## src/rtl/mem_init_pkg.sv

```systemverilog
// Shared types for the memory-init sink: controller states and
// the default fill pattern.
package mem_init_pkg;

    typedef enum logic [2:0] {
        ST_IDLE,
        ST_INIT,
        ST_CHECK,
        ST_READY,
        ST_FAIL
    } state_e;

    localparam logic [31:0] INIT_VALUE_DEF = 32'h0000_0000;

endpackage

```

## src/rtl/mem_sdp_ram.sv

```systemverilog
// Simple dual-port RAM: one write port, one registered read port,
// read-first on same-address collisions.
module mem_sdp_ram #(
    parameter int DATA_W = 32,
    parameter int ADDR_W = 5
) (
    input  logic              clk,
    input  logic              wr_en,
    input  logic [ADDR_W-1:0] wr_addr,
    input  logic [DATA_W-1:0] wr_data,
    input  logic              rd_en,
    input  logic [ADDR_W-1:0] rd_addr,
    output logic [DATA_W-1:0] rd_data
);

    logic [DATA_W-1:0] mem_q [2**ADDR_W];
    logic [DATA_W-1:0] rd_data_q;

    always_ff @(posedge clk) begin
        if (wr_en) begin
            mem_q[wr_addr] <= wr_data;
        end
        if (rd_en) begin
            rd_data_q <= mem_q[rd_addr];
        end
    end

    assign rd_data = rd_data_q;

endmodule

```

## src/rtl/mem_init_sink.sv

```systemverilog
// Consumes the init-sequencer stream, fills and verifies the RAM,
// then hands the RAM over to the user read/write port.
module mem_init_sink
    import mem_init_pkg::*;
#(
    parameter int                DATA_W     = 32,
    parameter int                ADDR_W     = 5,
    parameter logic [DATA_W-1:0] INIT_VALUE = DATA_W'(INIT_VALUE_DEF)
) (
    input  logic              clk,
    input  logic              rst_n,
    input  logic              init_valid,
    input  logic [31:0]       init_addr,
    input  logic              init_done,
    input  logic              inj_err,
    input  logic              user_wr_en,
    input  logic [ADDR_W-1:0] user_wr_addr,
    input  logic [DATA_W-1:0] user_wr_data,
    input  logic              user_rd_en,
    input  logic [ADDR_W-1:0] user_rd_addr,
    output logic [DATA_W-1:0] user_rd_data,
    output logic              user_rd_valid,
    output logic              mem_ready,
    output logic              check_err,
    output logic [ADDR_W:0]   err_count
);

    localparam int              DEPTH   = 2**ADDR_W;
    localparam logic [ADDR_W:0] DEPTH_C = (ADDR_W+1)'(DEPTH);
    localparam logic [ADDR_W:0] ONE_C   = (ADDR_W+1)'(1);
    localparam logic [DATA_W-1:0] LSB_C = DATA_W'(1);

    state_e          state_q, state_d;
    logic            done_q;
    logic [ADDR_W:0] chk_cnt_q, chk_cnt_d;
    logic            cmp_pend_q, cmp_pend_d;
    logic [ADDR_W:0] err_cnt_q, err_cnt_d;
    logic            check_err_q, check_err_d;
    logic            rd_valid_q, rd_valid_d;

    logic              ram_wr_en;
    logic [ADDR_W-1:0] ram_wr_addr;
    logic [DATA_W-1:0] ram_wr_data;
    logic              ram_rd_en;
    logic [ADDR_W-1:0] ram_rd_addr;
    logic [DATA_W-1:0] ram_rd_data;

    logic            init_hit;
    logic            done_rise;
    logic            mismatch;
    logic [ADDR_W:0] err_inc;

    assign init_hit  = init_valid && (init_addr < 32'(DEPTH));
    assign done_rise = init_done && !done_q;
    assign mismatch  = cmp_pend_q && (ram_rd_data != INIT_VALUE);
    assign err_inc   = (err_cnt_q == DEPTH_C) ? err_cnt_q
                                              : err_cnt_q + ONE_C;

    always_comb begin
        state_d     = state_q;
        chk_cnt_d   = chk_cnt_q;
        cmp_pend_d  = 1'b0;
        err_cnt_d   = err_cnt_q;
        check_err_d = check_err_q;
        rd_valid_d  = 1'b0;
        ram_wr_en   = 1'b0;
        ram_wr_addr = user_wr_addr;
        ram_wr_data = user_wr_data;
        ram_rd_en   = 1'b0;
        ram_rd_addr = user_rd_addr;

        // Init writes land in every state; they also force INIT.
        if (init_hit) begin
            ram_wr_en   = 1'b1;
            ram_wr_addr = init_addr[ADDR_W-1:0];
            ram_wr_data = inj_err ? (INIT_VALUE ^ LSB_C) : INIT_VALUE;
        end

        unique case (state_q)
            ST_IDLE: begin
                if (init_valid) state_d = ST_INIT;
            end
            ST_INIT: begin
                if (done_rise) begin
                    state_d     = ST_CHECK;
                    chk_cnt_d   = '0;
                    err_cnt_d   = '0;
                    check_err_d = 1'b0;
                end
            end
            ST_CHECK: begin
                if (init_valid) begin
                    state_d = ST_INIT;
                end else begin
                    ram_rd_en   = chk_cnt_q < DEPTH_C;
                    ram_rd_addr = chk_cnt_q[ADDR_W-1:0];
                    cmp_pend_d  = ram_rd_en;
                    chk_cnt_d   = chk_cnt_q + ONE_C;
                    if (mismatch) err_cnt_d = err_inc;
                    if (chk_cnt_q == DEPTH_C) begin
                        check_err_d = (err_cnt_d != '0);
                        state_d     = (err_cnt_d == '0) ? ST_READY
                                                        : ST_FAIL;
                    end
                end
            end
            ST_READY: begin
                ram_rd_en  = user_rd_en;
                rd_valid_d = user_rd_en;
                if (init_valid) begin
                    state_d = ST_INIT;
                end else if (user_wr_en) begin
                    ram_wr_en = 1'b1;
                end
            end
            ST_FAIL: begin
                if (init_valid) state_d = ST_INIT;
            end
            default: state_d = ST_IDLE;
        endcase
    end

    always_ff @(posedge clk or negedge rst_n) begin
        if (!rst_n) begin
            state_q     <= ST_IDLE;
            done_q      <= 1'b0;
            chk_cnt_q   <= '0;
            cmp_pend_q  <= 1'b0;
            err_cnt_q   <= '0;
            check_err_q <= 1'b0;
            rd_valid_q  <= 1'b0;
        end else begin
            state_q     <= state_d;
            done_q      <= init_done;
            chk_cnt_q   <= chk_cnt_d;
            cmp_pend_q  <= cmp_pend_d;
            err_cnt_q   <= err_cnt_d;
            check_err_q <= check_err_d;
            rd_valid_q  <= rd_valid_d;
        end
    end

    mem_sdp_ram #(
        .DATA_W (DATA_W),
        .ADDR_W (ADDR_W)
    ) u_ram (
        .clk     (clk),
        .wr_en   (ram_wr_en),
        .wr_addr (ram_wr_addr),
        .wr_data (ram_wr_data),
        .rd_en   (ram_rd_en),
        .rd_addr (ram_rd_addr),
        .rd_data (ram_rd_data)
    );

    // Read data is zeroed when not qualified so reset and idle are clean.
    assign user_rd_data  = rd_valid_q ? ram_rd_data : '0;
    assign user_rd_valid = rd_valid_q;
    assign mem_ready     = (state_q == ST_READY);
    assign check_err     = check_err_q;
    assign err_count     = err_cnt_q;

endmodule

```

## config.mk

```make
export PLATFORM = asap7
export DESIGN_NAME = mem_init_sink
export DESIGN_NICKNAME = d
export VERILOG_FILES = /design/src/rtl/mem_init_pkg.sv /design/src/rtl/mem_sdp_ram.sv /design/src/rtl/mem_init_sink.sv
export SDC_FILE = /design/constraint.sdc
export NUM_CORES = 1
export LEC_CHECK = 0
export ABC_CLOCK_PERIOD_IN_PS = 452
export BUFFER_PORTS_ARGS = -buffer_cell BUFx2_ASAP7_75t_R
export CAP_MARGIN = 10
export CORE_UTILIZATION = 40
export CORNER = TC
export DETAILED_ROUTE_END_ITERATION = 10
export SLEW_MARGIN = 10
export SYNTH_ARGS = -nofsm -noshare
export SYNTH_HDL_FRONTEND = slang
export SYNTH_SLANG_ARGS = --single-unit
```

## constraint.sdc

```tcl
# times in ps, capacitances in fF
create_clock -name clk -period 452 [get_ports clk]
set_input_delay 22.6 -clock clk [delete_from_list [all_inputs] [get_ports clk]]
set_output_delay 22.6 -clock clk [all_outputs]
set_load 1 [all_outputs]
```

Yosys cells after proc, flatten, opt, wreduce, memory -nomap -nowiden --
Memory sizes are Yosys's and may differ from the RTL's. A register that Yosys moved wholly into a read port is not among the register bits. Cells that the tools add are included.
Cells by class: reductions and logical operators 13, order comparisons 2, equality and inequality tests 11, multiplexer cells 35, add/subtract/negate cells 2
Operator list (number):
- 32-bit two-way mux | 2
- 6-bit two-way mux | 7
- 32-bit by 6-bit < comparator with 1-bit output (second input constant) | 1
- 32-bit nonzero test | 1
- 6-bit one-hot mux with 2 select lines | 2
- 3-bit two-way mux | 5
- 5-bit two-way mux | 3
- 1-bit two-way mux | 13
- 6-bit by 1-bit adder with 6-bit output (second input constant) | 2
- 6-bit == test (second input constant) | 2
- 3-bit one-hot mux with 3 select lines | 1
- 3-bit by 2-bit == test with 1-bit output (second input constant) | 2
- 6-bit zero test | 1
- 6-bit < comparator (second input constant) | 1
- 2-bit inequality test (second input constant) | 3
- 3-bit AND reduction | 2
- 6-bit nonzero test | 1
- 1-bit one-hot mux with 2 select lines | 2
- 4-bit AND reduction | 1
- 3-bit by 1-bit == test with 1-bit output (second input constant) | 1
- 3-bit == test (second input constant) | 1
- 1-bit logical AND | 3
- 3-bit zero test | 1
- 3-bit inequality test (second input constant) | 1
- 4 further kinds | 4
Storage, ports and cells: memories 1, register bits 19, bits in writable memories 1024, logic and storage cells 71, bits of input ports 81, output and inout port bits 41
Memory list:
- u_ram.mem_q | words 32, bits a word 32, rd ports 1, clocked after Yosys merged registers in 1, wr ports 1, line mem_sdp_ram.sv:16 | logic [DATA_W-1:0] mem_q [2**ADDR_W];

Longest topological paths before layout --
word-level depth 10, gate-level depth with buffers 11, gate-level depth less buffers 7

By module --
From an unflattened synthesis, not the netlist that was laid out.
Unflattened totals: cells, all modules 5544, area, all modules 708.428 sq um
Modules (own cells, without submodules):
- mem_sdp_ram | times used 1, area each 681.571 sq um, cells each 5307, sequential area each 307.930 sq um
- mem_init_sink | times used 1, area each 26.856 sq um, cells each 237, sequential area each 7.203 sq um

Worst setup path after synthesis --
Ideal clock, no wire load.
path type reg-to-reg, start reg state_q[1], end reg u_ram.rd_data_q[0] (netlist: u_ram.rd_data[0]) (read register of u_ram.mem_q), required time 431.6 ps, stages on the path, launching flop included 12, setup time 20.4 ps, path slack 37.7 ps, period minus slack after synthesis 414.3 ps, arrival 393.9 ps, path buffers 4, path through DFFASRHQNx1 > INVx1 > AND4x1 > BUFx2 > BUFx2 > OAI21x1 > BUFx2 > BUFx2 > NAND2x1 > AO32x1 > OA31x2 > AO221x1
Between the ends: cells in the longest elaborated chain, start to end 2, elaborated cells on any way between the ends 4, those cells by class eq/ne (2); mux (2)
Ends and longest elaborated chain:
- from (decl) | line mem_init_sink.sv:33 | state_e state_q, state_d;
- from (signal assigned) | line mem_init_sink.sv:133 | state_q <= state_d;
- 3-bit by 2-bit == test with 1-bit output | line mem_init_sink.sv:79 | unique case (state_q)
- 1-bit one-hot mux with 2 select lines or 5-bit two-way mux (tied branches) | line mem_init_sink.sv:79
- to (decl) | line mem_sdp_ram.sv:17 | logic [DATA_W-1:0] rd_data_q;
Several ways; a longest one is shown, not always the timed one. A chain may end at the register's enable or synchronous reset.

Worst setup path after layout --
start reg state_q[1], end reg u_ram.rd_data_q[27] (netlist: u_ram.rd_data[27]) (read register of u_ram.mem_q)
The elaborated chain is that of the path after synthesis.

==> metrics.txt <==
max_cap viols=0; clock-pin slew on the worst setup and hold paths=17 ps; row cnt=176; share of the clock period used by the worst path=0.996; Ys Warns=1; Post-DP HPWL=16700 µm; share of cells above drive strength 1=0.264; Worst setup EP type=flip-flop; FF-to-FF setup slack=2 ps; Final GP Congestion=0.578; final hold violations=0; Hold Crit Depth=4; worst reg2reg path depth=9; Critical Path Source=state_q[1]$_DFFE_PN0P_; routed length per placed instance=3.36 µm; Routed Antenna Nets=0; Max Buffers Root-to-Sink=3; RR Startpoint=state_q[1]$_DFFE_PN0P_; first-pass GRT wire length=37300 µm; worst path bufs/invs=3; CP max-delay cell=DFFASRHQNx1; Die H=49.7 µm; Hold Path Class=in -> reg; Setup TNS=0 ps; CTS buffer count=61; worst-path maximum fanout=36; routed wl M3=13300 µm; Static Leak=991 nW; CP top delay family=compound AO/OA/AOI/OAI gates; top-area cell type share of the netlist area=0.338; placed cell area=913 µm²; WP data required=532 ps; Root Driver=BUFx16f; Setup Crit Path Kind=reg -> reg; M2 WL=9790 µm; delay of the slowest critical-path stage=77 ps; Main synth FF type=DFFHQNx1; vias per inst=8.81; commonest cells after routing, fill and taps aside=NAND2x1 (2634), DFFHQNx1 (1056), OA21x2 (1033); Period minus WS final=450 ps; status=completed; Area Overhead vs Synth=4.72%; WL final=26200 µm; largest net degree at the start of global routing=91; Die ar.=0.00247 mm²; Distinct cells, synth=32; Place WS=-1.14 ps; Nets=7401; Layout Skew=11.8 ps; Buffers on Ports=121; sequential element share of the synthesized area=0.346; Post-Layout Inst Area=953 µm²; DR DRC count=0; Slew Viols, Final=0; worst skew pair latency=99 ps; synth top area cells=DFFHQNx1 (34%), NAND2x1 (25%), OA21x2 (12%), AO21x1 (8.2%), AND4x1 (4.4%); # IOs=122; Critical Path AT=531 ps; global route overflow=0; Initial Util=0.402; CTS Sinks=1075; Seq cells post-synth=1075; async set or reset register ratio after synthesis=0.0177; gr usage total=0.122; f_max=2220 MHz; H-Tree Depth=2; Worst setup SP type=flip-flop; FF-to-FF End=u_ram.rd_data[27]$_DFFE_PP_; final setup vio count=0; slew margin rel.=0.262; antenna cell count=0; DRT Pass-1 Iters=4; CP endpoint=u_ram.rd_data[27]$_DFFE_PP_; Mapped Area=910 µm²; Pwr Density=10700 mW/mm²; worst vdd ir=5.86 mV; Avg Inst Size Synth=0.123 µm²; worst slew pin tran=236 ps; M4 wire length=2530 µm; fin worst setup slack=1.66 ps; commonest non-fill, non-tap cell in the layout=NAND2x1; Initial DRC Count=1268; WP depth=9; unrepaired setup endpoints after global routing=yes; Fillers=10700; DR vias=68800; vias in the first global route=59400; largest area contributor in the netlist=DFFHQNx1; crit path cell chain=BUFx3 > OR5x1 > BUFx6f > BUFx4f > OA211x2 > AO21x1 > OAI22x1 > OA31x2 > AO221x1; power consumption=0.0102 W; CTS tree=done; CORE AREA=0.00226 mm²; Synth Instances=7381; die width=49.7 µm
[metal layers]
metal,share of wire,track usage,vias to the layer above
M1,-,-,24900
M6,0.00042,0,3
M5,0.023,0.0195,3
M2,0.37,0.285,39100
M7,0.000076,0,-
M3,0.51,0.262,4313
M4,0.097,0.0231,358
[worst min path at each step]
stage	slack [ps]	from	to
2_1_floorplan	1	rst_n	check_err$_DFFE_PN0P_
3_3_place_gp	29	init_done	done_q$_DFF_PN0_
3_5_place_dp	30	init_done	done_q$_DFF_PN0_
4_1_cts	0.2	init_valid	state_q[2]$_DFFE_PN0P_
5_1_grt	10	user_wr_data[2]	u_ram.mem_q[10][2]$_DFFE_PP_
6_report	17	user_wr_data[11]	u_ram.mem_q[10][11]$_DFFE_PP_
[flip-flops by register name, indices dropped and copies added (netlist names)]
register       cells
check_err          1
chk_cnt_q          6
u_ram.mem_q     1024
cmp_pend_q         1
err_count          6
user_rd_valid      1
u_ram.rd_data     32
done_q             1
state_q            3
[where the power goes]
group	switching (W)	internal, W	leakage [nW]
clock	0.00107	0.00169	56.0
sequential	0.000444	0.00349	229
combinational	0.00200	0.00146	706
total	0.00351	0.00664	991
[repair_timing]
action                     in CTS  in global routing
pin swaps                       0                  1
hold buffers                   63                  0
cloned                          0                  1
setup endpoints to repair       3                115
gates resized for setup         1                  4
setup buffers                   0                  1
hold endpoints to repair      469                  0
[final cells by class]
cell class	instances	area [µm²]	share of cell area
Clock buffer	98	34.3	0.0360
Clock inverter	10	0.948	0.000994
Inverter	66	2.99	0.00314
Multi-Input combinational cell	5474	517	0.543
Sequential cell	1075	315	0.331
Tap cell	441	12.9	0.0135
Tie cell	19	0.831	0.000872
Timing Repair Buffer	622	68.8	0.0722
Timing Repair inverter	1	0.0437	0.0000459
[kinds of logic after synthesis]
| kind of cell | after synthesis | synth area share |
|---|---|---|
| AND/OR/NAND/NOR | 3309 | 0.329 |
| AO/OA/AOI/OAI | 2164 | 0.239 |
| flip-flops | 1075 | 0.346 |
| buffers and inverters | 831 | 0.0854 |
| XOR/XNOR | 1 | 0.000176 |
| other | 1 | 0.0000481 |
[stage by stage]
stage | std cells | utilization | hold slack (ps)
2_1_floorplan | 7399 | - | 1.44
3_3_place_gp | 7632 | 0.403 | 29.3
3_5_place_dp | 7632 | 0.403 | 29.8
4_1_cts | 7803 | 0.421 | 0.199
5_1_grt | 7806 | 0.421 | 9.66
6_report | 7806 | 0.421 | 16.8
[cells in the mapped netlist, types with 37 or more instances]
cell	count
AOI21x1	37
OR4x1	48
NOR2x1	38
AO21x1	848
OA211x2	97
BUFx2	543
BUFx6f	56
OA21x2	1033
INVx1	66
NAND2x1	2634
DFFHQNx1	1056
AND4x1	393
AND2x2	40
BUFx12f	72
BUFx3	94
OR5x1	99
AND3x1	41
[tightest hold or removal path, stage by stage]
cell and delay (ps):
BUFx2 15, BUFx2 22, AND2x2 39, OA21x2 31
Note: power is estimated with default switching activity, not from simulation.
